`src/rtl/bank_sum_pkg.sv`:
```
// Shared constants and types for the bank read / row-sum stage.
// Bank geometry, FSM states and the {sum,last} record held by the output buffer.
package bank_sum_pkg;

  localparam int NBANK  = 10;
  localparam int DATA_W = 16;
  localparam int ADDR_W = 16;
  localparam int SUM_W  = 20;
  localparam int FIFO_DEPTH = 2;

  typedef enum logic [1:0] {
    IDLE  = 2'd0,
    ISSUE = 2'd1,
    DRAIN = 2'd2
  } state_e;

  typedef struct packed {
    logic [SUM_W-1:0] sum;
    logic             last;
  } row_t;

  function automatic logic [SUM_W-1:0] sext_word(input logic [DATA_W-1:0] w);
    return {{(SUM_W-DATA_W){w[DATA_W-1]}}, w};
  endfunction

endpackage

```
`src/rtl/sum_fifo2.sv`:
```
// Two-entry FIFO of {sum,last} rows with occupancy count and registered valid.
// The head entry is presented directly from storage, so it is stable until popped.
module sum_fifo2
  import bank_sum_pkg::*;
(
  input  logic       clk,
  input  logic       reset,
  input  logic       push,
  input  row_t       push_row,
  input  logic       pop,
  output row_t       head,
  output logic [1:0] count,
  output logic       valid
);

  row_t       mem_q [FIFO_DEPTH];
  row_t       mem_d [FIFO_DEPTH];
  logic       rd_ptr_q, rd_ptr_d;
  logic       wr_ptr_q, wr_ptr_d;
  logic [1:0] count_q, count_d;
  logic       valid_q, valid_d;
  logic       pop_ok, push_ok;

  assign pop_ok  = pop & valid_q;
  assign push_ok = push & ((count_q != 2'd2) | pop_ok);

  // NOTE: every variable gets its default at the top of always_comb so no path leaves it unassigned (no latch).
  always_comb begin
    mem_d    = mem_q;
    rd_ptr_d = rd_ptr_q ^ pop_ok;
    wr_ptr_d = wr_ptr_q ^ push_ok;
    count_d  = count_q + {1'b0, push_ok} - {1'b0, pop_ok};
    valid_d  = (count_d != 2'd0);
    if (push_ok) begin
      mem_d[wr_ptr_q] = push_row;
    end
  end

  // NOTE: storage is reset too, because the head entry drives out_sum/out_last and those must read 0 after reset.
  always_ff @(posedge clk or negedge reset) begin
    if (!reset) begin
      for (int i = 0; i < FIFO_DEPTH; i++) begin
        mem_q[i] <= '0;
      end
      rd_ptr_q <= 1'b0;
      wr_ptr_q <= 1'b0;
      count_q  <= 2'd0;
      valid_q  <= 1'b0;
    end else begin
      mem_q    <= mem_d;
      rd_ptr_q <= rd_ptr_d;
      wr_ptr_q <= wr_ptr_d;
      count_q  <= count_d;
      valid_q  <= valid_d;
    end
  end

  assign head  = mem_q[rd_ptr_q];
  assign count = count_q;
  assign valid = valid_q;

endmodule

```
`src/rtl/bank_sum_reader.sv`:
```
// Walks a row range across ten parallel SRAM banks, sums each row as signed words
// and streams the sums over valid/ready through a 2-entry buffer.
module bank_sum_reader
  import bank_sum_pkg::*;
(
  input  logic                    clk,
  input  logic                    reset,
  input  logic                    start,
  input  logic [ADDR_W-1:0]       base_addr,
  input  logic [ADDR_W-1:0]       length,
  output logic                    busy,
  output logic                    done,
  output logic [ADDR_W-1:0]       sram_address,
  input  logic [NBANK*DATA_W-1:0] sram_rdata,
  output logic [SUM_W-1:0]        out_sum,
  output logic                    out_last,
  output logic                    out_valid,
  input  logic                    out_ready
);

  state_e            state_q, state_d;
  logic [ADDR_W-1:0] base_q, base_d;
  logic [ADDR_W-1:0] len_q, len_d;
  logic [ADDR_W-1:0] row_q, row_d;
  logic [ADDR_W-1:0] addr_q, addr_d;
  logic              inflight_q, inflight_d;
  logic              inflight_last_q, inflight_last_d;
  logic              done_q, done_d;

  logic [ADDR_W-1:0] cur_addr;
  logic [2:0]        occupancy;
  logic              pop, credit_ok, issue, last_issue;
  logic [SUM_W-1:0]  row_sum;
  row_t              push_row, head;
  logic [1:0]        fifo_count;
  logic              fifo_valid;

  assign pop        = fifo_valid & out_ready;
  assign occupancy  = {1'b0, fifo_count} + {2'b00, inflight_q};
  // A pop is only possible with a buffered row, so occupancy - pop never underflows.
  assign credit_ok  = (occupancy - {2'b00, pop}) < 3'd2;
  assign issue      = (state_q == ISSUE) && credit_ok;
  assign last_issue = issue && (row_q == len_q - ADDR_W'(1));
  assign cur_addr   = base_q + row_q;

  // The address is presented in the issue cycle itself; otherwise the bus holds the last one.
  assign sram_address = issue ? cur_addr : addr_q;

  // NOTE: blocking '=' accumulates inside always_comb; sequential state below only ever uses '<='.
  always_comb begin
    row_sum = '0;
    for (int k = 0; k < NBANK; k++) begin
      row_sum = row_sum + sext_word(sram_rdata[k*DATA_W +: DATA_W]);
    end
  end

  always_comb begin
    push_row.sum  = row_sum;
    push_row.last = inflight_last_q;
  end

  always_comb begin
    state_d         = state_q;
    base_d          = base_q;
    len_d           = len_q;
    row_d           = row_q;
    done_d          = 1'b0;
    addr_d          = issue ? cur_addr : addr_q;
    inflight_d      = issue;
    inflight_last_d = last_issue;
    case (state_q)
      IDLE: begin
        if (start) begin
          if (length != '0) begin
            base_d  = base_addr;
            len_d   = length;
            row_d   = '0;
            state_d = ISSUE;
          end else begin
            done_d = 1'b1;
          end
        end
      end
      ISSUE: begin
        if (issue) begin
          row_d = row_q + ADDR_W'(1);
          if (last_issue) begin
            state_d = DRAIN;
          end
        end
      end
      DRAIN: begin
        if (pop && head.last) begin
          state_d = IDLE;
          done_d  = 1'b1;
        end
      end
      default: state_d = IDLE;
    endcase
  end

  always_ff @(posedge clk or negedge reset) begin
    if (!reset) begin
      state_q         <= IDLE;
      base_q          <= '0;
      len_q           <= '0;
      row_q           <= '0;
      addr_q          <= '0;
      inflight_q      <= 1'b0;
      inflight_last_q <= 1'b0;
      done_q          <= 1'b0;
    end else begin
      state_q         <= state_d;
      base_q          <= base_d;
      len_q           <= len_d;
      row_q           <= row_d;
      addr_q          <= addr_d;
      inflight_q      <= inflight_d;
      inflight_last_q <= inflight_last_d;
      done_q          <= done_d;
    end
  end

  sum_fifo2 u_fifo (
    .clk      (clk),
    .reset    (reset),
    .push     (inflight_q),
    .push_row (push_row),
    .pop      (pop),
    .head     (head),
    .count    (fifo_count),
    .valid    (fifo_valid)
  );

  assign busy      = (state_q != IDLE);
  assign done      = done_q;
  assign out_sum   = head.sum;
  assign out_last  = head.last;
  assign out_valid = fifo_valid;

endmodule

```
`config.mk`:
```
export PLATFORM = asap7
export DESIGN_NAME = bank_sum_reader
export DESIGN_NICKNAME = d
export VERILOG_FILES = /design/src/rtl/bank_sum_pkg.sv /design/src/rtl/sum_fifo2.sv /design/src/rtl/bank_sum_reader.sv
export SDC_FILE = /design/constraint.sdc
export NUM_CORES = 1
export LEC_CHECK = 0
export ABC_AREA = 1
export CAP_MARGIN = 30
export CORE_MARGIN = 1
export CORE_UTILIZATION = 50
export CORNER = TC
export CTS_CLUSTER_SIZE = 30
export DETAILED_ROUTE_END_ITERATION = 10
export DONT_BUFFER_PORTS = 1
export PLACE_DENSITY = 0.79
export SLEW_MARGIN = 30
export SYNTH_ARGS = -nofsm -noshare
export SYNTH_HDL_FRONTEND = slang
export SYNTH_SLANG_ARGS = --single-unit
export TNS_END_PERCENT = 100
```
`constraint.sdc`:
```
# times in ps, capacitances in fF
create_clock -name clk -period 895 [get_ports clk]
set_input_delay 223.75 -clock clk [delete_from_list [all_inputs] [get_ports clk]]
set_output_delay 223.75 -clock clk [all_outputs]
set_load 2 [all_outputs]
```
-- Word level (Yosys, flattened, before mapping)
Cells that the tools add are included.
- register bits after elaboration: 116
- input bits: 196
- output and inout port bits: 40
- word-level logic and storage cells: 86
- add/sub/neg operators: 16
- $lt $le $gt $ge: 4
- equality and inequality tests: 9
- mux-type cells: 21
- bitwise gates (word level): 8
- reductions and logical operators: 12
- operator list (operator ; count):
    $add 20x20->20 ; 5
    $mux 21 ; 4
    $mux 16 ; 4
    $bwmux 42 ; 1
    $pmux 16 s2 ; 1
    $demux 21 s1 ; 1
    $add 19x16->20 ; 1
    $add 18x16->19 ; 1
    $add 17x16->18 ; 1
    $add 16x16->17 ; 1
    $add 16x1->16 const B ; 1
    $add 16x16->16 ; 1
    $eq 16x16->1 ; 1
    $reduce_bool 16->1 ; 1
    $sub 16x1->16 const B ; 1
    $ne 2x2->1 const B ; 6
    $mux 2 ; 5
    $pmux 2 s3 ; 1
    $reduce_bool 2->1 ; 3
    $reduce_and 5->1 ; 1
    $ge 2x2->1 const B ; 2
    $logic_and 1x1->1 ; 4
    $not 1->2 ; 2
    $reduce_and 4->1 ; 1
    15 further kinds ; 20

-- Depth between registers and ports, before layout
Gate-level depths: netlist of the first run.
- depth after elaboration: 10
- mapped depth: 21
- depth with buffers taken out: 21

-- By module
Synthesis of the first run repeated with hierarchy kept, for this count alone.
- cell total of the unflattened synthesis: 1177
- area, all modules: 154.854 um^2
- modules (own cells, without submodules) (module ; times used ; cells each ; area each (um^2) ; seq. area each (um^2)):
    bank_sum_reader ; 1 ; 939 ; 118.914 ; 26.157
    sum_fifo2 ; 1 ; 238 ; 35.940 ; 17.817

-- Worst setup path before layout of the first run
Ideal clock, no wire load.
- kind: input port to flip-flop
- from: input sram_rdata[3]
- to: register u_fifo.mem_q[41] (netlist name)
- library setup time: 25.3 ps
- data arrival time: 839.7 ps
- required time: 869.7 ps
- path slack: 30.0 ps
- stages: 18
- path buffers: 0
- cells stage by stage: FAx1 FAx1 FAx1 INVx1 FAx1 INVx1 FAx1 XNOR2x2 INVx1 AND3x1 NOR2x1 OR4x1 NAND2x1 AND3x1 AOI21x1 OAI21x1 XOR2x2 AOI21x1
- word-level cells in the longest chain between the ends: 10
- RTL lines (element ; RTL line ; source):
    start, declared ; bank_sum_reader.sv:14 ; input logic [NBANK*DATA_W-1:0] sram_rdata,
    $add 16x16->17 ; bank_sum_reader.sv:53 ; row_sum = row_sum + sext_word(sram_rdata[k*DATA_W +: DATA_W]);
    $add 17x16->18 ; bank_sum_reader.sv:53 ;
    $add 18x16->19 ; bank_sum_reader.sv:53 ;
    $add 19x16->20 ; bank_sum_reader.sv:53 ;
    $add 20x20->20 (5 in a row) ; bank_sum_reader.sv:53 ;
    $bwmux 42 ; sum_fifo2.sv:35 ; mem_d[wr_ptr_q] = push_row;
    end signal, assigned ; sum_fifo2.sv:50 ; mem_q <= mem_d;
    end, declared ; sum_fifo2.sv:16 ; row_t mem_q [FIFO_DEPTH];
No other way between the ends.
A chain may end at the register's enable or synchronous reset.

-- Final worst setup path of the first run
- from: input sram_rdata[2]
- to: register u_fifo.mem_q[39] (netlist name)
The elaborated chain is that of the path after synthesis.

==> run summary, run 1 <==
busiest grt layer -> M3
die area -> 383 um^2
Via density -> 6.55
Hold Crit Depth -> 1
GR Util M2 -> 17.9%
Max Slew Vio Count -> 0
critical path class -> input port to register
vias in the first global route -> 9,411
placer's final routability congestion estimate -> 0.612
area fraction of the dominant cell type after synthesis -> 28.5%
Max-Cap Viols -> 0
synth cell count leaders -> 252 x INVx1, 132 x FAx1, 127 x NOR2x1
hold_buf cts -> 0
FF-to-FF End -> row_q[13]$_DFFE_PN0P_
vias post-DR -> 9,393
share of cells above drive strength 1 -> 16.3%
max incr delay on CP -> 83 ps
post-synth top area cell -> DFFASRHQNx1
Reg-to-Reg Start -> u_fifo.valid$_DFF_PN0_
CTS clk-pin slew, worst paths -> 15 ps
core area -> 302 um^2
Fmax -> 1220 MHz
Worst EP arrival -> 887 ps
Starting Density -> 51.0%
Hold Vio Cnt, Final -> 0
Detailed Routing Iterations Pass 1 -> 4
Cell Chain, Critical Path -> FAx1 -> FAx1 -> FAx1 -> INVx1 -> FAx1 -> INVx1 -> FAx1 -> INVx1 -> FAx1 -> INVx1 -> AND3x1 -> NOR2x1 -> OR4x1 -> NAND2x1 -> AND3x1 -> AOI21x1 -> XOR2x2 -> NOR2x1 -> AO21x1
Bufs on Longest Clock Path -> 2
drt initial violations -> 259
root buffer cell -> BUFx4
routed length per placed instance -> 1.84 um
register bit total from synthesis -> 116
status -> finished, final reports clean
distinct cell type count after synthesis -> 34
Layout area overhead -> 7.98%
Post-DP Area -> 161 um^2
latest clock arrival within the worst-skew pair -> 84 ps
design area -> 167 um^2
largest net degree at the start of global routing -> 117
clk sinks -> 116
IO buf count -> 0
M4 usage -> 4.31%
Min-Delay Startpoint -> inflight_last_q$_DFF_PN0_
cell area after synthesis -> 154 um^2
Synth area leaders -> DFFASRHQNx1 29%, FAx1 17%, NOR2x1 7.2%
Hold Crit Class -> register to register
cell mode on critical path -> FAx1
CP max stage cell -> FAx1
FF-to-FF setup slack -> 293 ps
CTS-repair resized insts -> 0
RSZ-0062 raised after global routing -> no
first-pass GRT wire length -> 4.44 mm
post-CTS setup buffers -> 0
Die Y -> 19.6 um
Post-Route WL -> 2.64 mm
worst-margin pin slew -> 176 ps
Synth async-reset ratio -> 100%
# nets final -> 1,620
Rel. slew slack -> 45.1%
DRT antenna net count -> 0
count leader, synth -> INVx1
H-tree depth -> 4
grt ovf -> 0
Post-synth top flop -> DFFASRHQNx1
crit path capture type -> register
Num CTS Buffers -> 17
Ys Warns -> 1
CP max FO -> 3
gr usage total -> 8.80%
DR DRC count -> 0
path depth of the worst reg2reg path -> 13
IO Count -> 236
post-layout min period -> 817 ps
Mapped Cells -> 1,183
M3 GRT Util -> 18.2%
WP data required -> 965 ps
final worst path period share -> 91.2%
final setup fails -> 0
CTS tree -> done
register area share after synthesis -> 28.5%
Worst Clk Skew -> 5.04 ps
DP Wirelength -> 2.25 mm
Antenna diodes -> 0
Syn Area/Cell -> 0.130 um^2
Die Wd -> 19.6 um
FP Rows -> 64
hold endpoint -> u_fifo.mem_q[0]$_DFFE_PN0P_
Startpoint Class -> input port
flip-flops by register name, indices dropped and copies added (netlist names):
signal / count
addr_q: 16
base_q: 16
done: 1
inflight_last_q: 1
inflight_q: 1
len_q: 16
row_q: 16
state_q: 2
u_fifo.count: 2
u_fifo.mem_q: 42
u_fifo.rd_ptr_q: 1
u_fifo.valid: 1
u_fifo.wr_ptr_q: 1
cell families (layout without fill, tap and decap cells):
kind of cell | after synthesis | after routing | share of synthesized area (%)
AOI/OAI and AO/OA | 240 | 240 | 15.9
xor gates and xnor gates | 76 | 76 | 7.90
other | 1 | 116 | 0.0284
DFF | 116 | 116 | 28.5
adders and majority gates | 133 | 133 | 17.6
buffers and inverters | 288 | 295 | 8.84
and+or+nand+nor | 329 | 329 | 21.2
routing by layer:
| layer | vias up | wire [um] |
|---|---|---|
| M5 | 2 | 120 |
| M7 | - | 0 |
| M1 | 3465 | - |
| M4 | 94 | 388 |
| M6 | 0 | 0 |
| M2 | 5192 | 797 |
| M3 | 640 | 1330 |
critical path, delay by kind of cell:
family | cells | cell delay [ps]
adder cells (fa/ha/maj) | 6 | 340
AND/OR/NAND/NOR | 6 | 149
buffers and inverters | 4 | 87
AO/OA/AOI/OAI | 2 | 44
XOR/XNOR | 1 | 40
cell usage in the layout, fill, tap and decap left out, types with 22 or more instances in the layout:
master,instances
AND3x1,37
NOR2x1,127
TIEHIx1,116
XOR2x2,54
OAI21x1,33
DFFASRHQNx1,116
AND2x2,59
XNOR2x2,22
INVx1,251
FAx1,132
AO21x1,124
AOI21x1,58
NAND2x1,44
worst max-delay path by stage:
stage	start	endpoint	slack [ps]	cells past startpoint
after floorplan	sram_rdata[3]	u_fifo.mem_q[41]$_DFFE_PN0P_	30	18
after global placement	sram_rdata[2]	u_fifo.mem_q[41]$_DFFE_PN0P_	3	19
after detailed placement	sram_rdata[2]	u_fifo.mem_q[41]$_DFFE_PN0P_	-12	19
after CTS	sram_rdata[2]	u_fifo.mem_q[39]$_DFFE_PN0P_	75	19
after global routing	sram_rdata[2]	u_fifo.mem_q[20]$_DFFE_PN0P_	50	19
final	sram_rdata[2]	u_fifo.mem_q[39]$_DFFE_PN0P_	78	19
final cells by class:
class | count | area [um^2]
tap | 128 | 3.73
clock buffer | 20 | 3.95
tie | 116 | 5.07
sequential | 116 | 44.0
inverter | 255 | 11.2
fill | 1479 | 136
timing repair buffer | 8 | 0.816
multi-input combinational | 778 | 96.6
clock inverter | 12 | 1.17
per-stage QoR:
step	hold WS [ps]	util, %	cells	setup WS [ps]	setup TNS [ps]
floorplan	56.7	-	1298	30.0	0
CTS	55.1	55.0	1431	75.3	0
global placement	59.8	53.3	1399	2.84	0
detailed placement	60.4	53.3	1399	-11.5	-36.4
finish	55.3	55.1	1433	78.4	0
global route	57.0	55.1	1433	50.5	0
Power of run 1 is not shown: default switching activity piles up to over one toggle a cycle in this logic, so the estimate is an artifact.
==> run 2: changes to the inputs <==
==> constraint.sdc (replaced) <==
# times in ps, capacitances in fF
create_clock -name clk -period 895 [get_ports clk]
set_input_delay 179 -clock clk [delete_from_list [all_inputs] [get_ports clk]]
set_output_delay 179 -clock clk [all_outputs]
set_load 2 [all_outputs]
==> run 2 against run 1 <==
Routed wire length increased by 0.27%. First-iteration DRC count decreased by 13%. Cell area about the same. Global-route usage increased by 0.11 points. Sequential share of layout area about the same. Die area unchanged. Register-to-register slack about the same. Critical path depth unchanged. Non-clock buffer count decreased by 1. Clock skew decreased by 0.24 ps. Flip-flop and latch count unchanged.
==> run summary, run 2 (synthesis gave the netlist of run 1 again) <==
FP Rows -> 64 (unchanged)
gr usage total -> 8.91% (+0.11 points)
status -> finished, final reports clean
Die Wd -> 19.6 um (unchanged)
die area -> 383 um^2 (unchanged)
Num CTS Buffers -> 17 (unchanged)
commonest cells after routing, fill and taps aside -> 251 x INVx1, 132 x FAx1, 127 x NOR2x1, 124 x AO21x1
Largest Register -> u_fifo.mem_q
Bufs on Longest Clock Path -> 2 (unchanged)
post-layout min period -> 767 ps (-49.7 ps)
register area -> 44.0 um^2 (unchanged)
CP max FO -> 3 (unchanged)
max FFs per register -> 42 (unchanged)
Antenna diodes -> 0 (unchanged)
vias post-DR -> 9,261 (-1.4%)
share of cells above drive strength 1 -> 16.3% (-0.064 points)
post-CTS setup buffers -> 0 (unchanged)
Cell Chain, Critical Path -> FAx1 -> FAx1 -> FAx1 -> INVx1 -> FAx1 -> INVx1 -> FAx1 -> INVx1 -> FAx1 -> INVx1 -> AND3x1 -> NOR2x1 -> OR4x1 -> NAND2x1 -> AND3x1 -> AOI21x1 -> XOR2x2 -> NOR2x1 -> AO21x1
Hold Vio Cnt, Final -> 0 (unchanged)
IO buf count -> 0 (unchanged)
placer's final routability congestion estimate -> 0.608 (-0.57%)
Max Slew Vio Count -> 0 (unchanged)
post-route setup TNS -> 0 ps (unchanged)
Max-Cap Viols -> 0 (unchanged)
final setup fails -> 0 (unchanged)
Via density -> 6.47 (-1.3%)
Worst Clk Skew -> 4.80 ps (-0.237 ps)
# nets final -> 1,619 (-0.062%)
CP max stage cell -> FAx1
root buffer cell -> BUFx4
Starting Density -> 51.0% (unchanged)
WP data required -> 967 ps (about the same)
drt initial violations -> 225 (-13%)
Die Y -> 19.6 um (unchanged)
path depth of the worst reg2reg path -> 12 (-1)
Filler Cell Count -> 1,442 (-2.5%)
crit path capture type -> register
Layout area overhead -> 7.90% (about the same)
worst-margin pin slew -> 191 ps (+15.3 ps)
IO Count -> 236 (unchanged)
final worst path period share -> 85.7% (-5.6 points)
largest net degree at the start of global routing -> 117 (unchanged)
multi-input logic area -> 96.6 um^2 (unchanged)
Hold Crit Depth -> 1 (unchanged)
routed length per placed instance -> 1.85 um (+0.34%)
latest clock arrival within the worst-skew pair -> 83 ps (about the same)
RSZ-0062 raised after global routing -> no
Worst EP arrival -> 838 ps (-48 ps)
H-tree depth -> 4 (unchanged)
first-pass GRT wire length -> 4.51 mm (+1.5%)
clk sinks -> 116 (unchanged)
CTS-repair resized insts -> 0 (unchanged)
Post-Route WL -> 2.64 mm (+0.27%)
grt ovf -> 0 (unchanged)
vias in the first global route -> 9,593 (+1.9%)
Fmax -> 1300 MHz (+6.5%)
CTS clk-pin slew, worst paths -> 14 ps (about the same)
critical path class -> input port to register
Hold Crit Class -> register to register
CTS tree -> done
Startpoint Class -> input port
core area -> 302 um^2 (unchanged)
max incr delay on CP -> 81 ps (-2 ps)
Detailed Routing Iterations Pass 1 -> 4 (unchanged)
most common cell after layout, fill and taps aside -> INVx1
DR DRC count -> 0 (unchanged)
cell mode on critical path -> FAx1
DRT antenna net count -> 0 (unchanged)
Rel. slew slack -> 40.4% (-4.8 points)
DP Wirelength -> 2.27 mm (+0.84%)
hold_buf cts -> 0 (unchanged)
## run 2: cell types whose count changed in the layout (fill, tap and decap cells not counted)
cell | before | now
BUFx3 | 6 | 5
INVx6 | 3 | 4
BUFx10 | 18 | 16
INVx3 | 5 | 3
BUFx8 | 1 | 3
INVx5 | 5 | 3
INVx4 | 1 | 4
## run 2: metal layers
metal  global-route usage (%)  wire, um  vias up  part of all wire, %
M7                          0         0        -                    0
M6                          0         0        0                    0
M1                          -         -     3460                    -
M5                       2.80       115        0                  4.4
M2                       18.8       846     5141                   32
M3                       18.2      1340      568                   51
M4                       4.05       344       92                   13
## run 2: cell type report
class / count / area share, %
tap: 128 / 2.24
timing repair buffer: 7 / 0.438
clock inverter: 12 / 0.718
multi-input combinational: 778 / 58.0
sequential: 116 / 26.4
clock buffer: 20 / 2.34
inverter: 255 / 6.75
tie: 116 / 3.05
## run 2: through the flow
step / setup WS, ps / hold slack [ps] / cell area, um^2 / util [%] / instances
after floorplan: 74.7 / 56.7 / 159 / - / 1298
after global placement: 45.4 / 59.6 / 161 / 53.3 / 1398
after detailed placement: 36.6 / 60.3 / 161 / 53.3 / 1398
after CTS: 122 / 60.8 / 166 / 55.0 / 1430
after global routing: 83.1 / 61.8 / 166 / 55.0 / 1432
final: 128 / 59.2 / 166 / 55.0 / 1432
## run 2: path summary, 6_finish.rpt
| kind | start | to | slack (ps) |
|---|---|---|---|
| worst min-delay path | inflight_last_q$_DFF_PN0_ | u_fifo.mem_q[0]$_DFFE_PN0P_ | 59 |
| max in group asynchronous | reset | u_fifo.mem_q[23]$_DFFE_PN0P_ | 757 |
| worst min register to register | inflight_last_q$_DFF_PN0_ | u_fifo.mem_q[0]$_DFFE_PN0P_ | 59 |
| worst max register to register | u_fifo.valid$_DFF_PN0_ | row_q[2]$_DFFE_PN0P_ | 291 |
| min in group asynchronous | reset | base_q[14]$_DFFE_PN0P_ | 72 |
| worst max-delay path | sram_rdata[2] | u_fifo.mem_q[39]$_DFFE_PN0P_ | 128 |
## run 2: critical path: cells and delay by family
family          cells  cell delay [ps]
simple gates        6              149
fa+ha+maj           6              339
buf+inv             4               86
compound gates      2               44
xor+xnor            1               39
Power of run 2 is left out for the same reason.
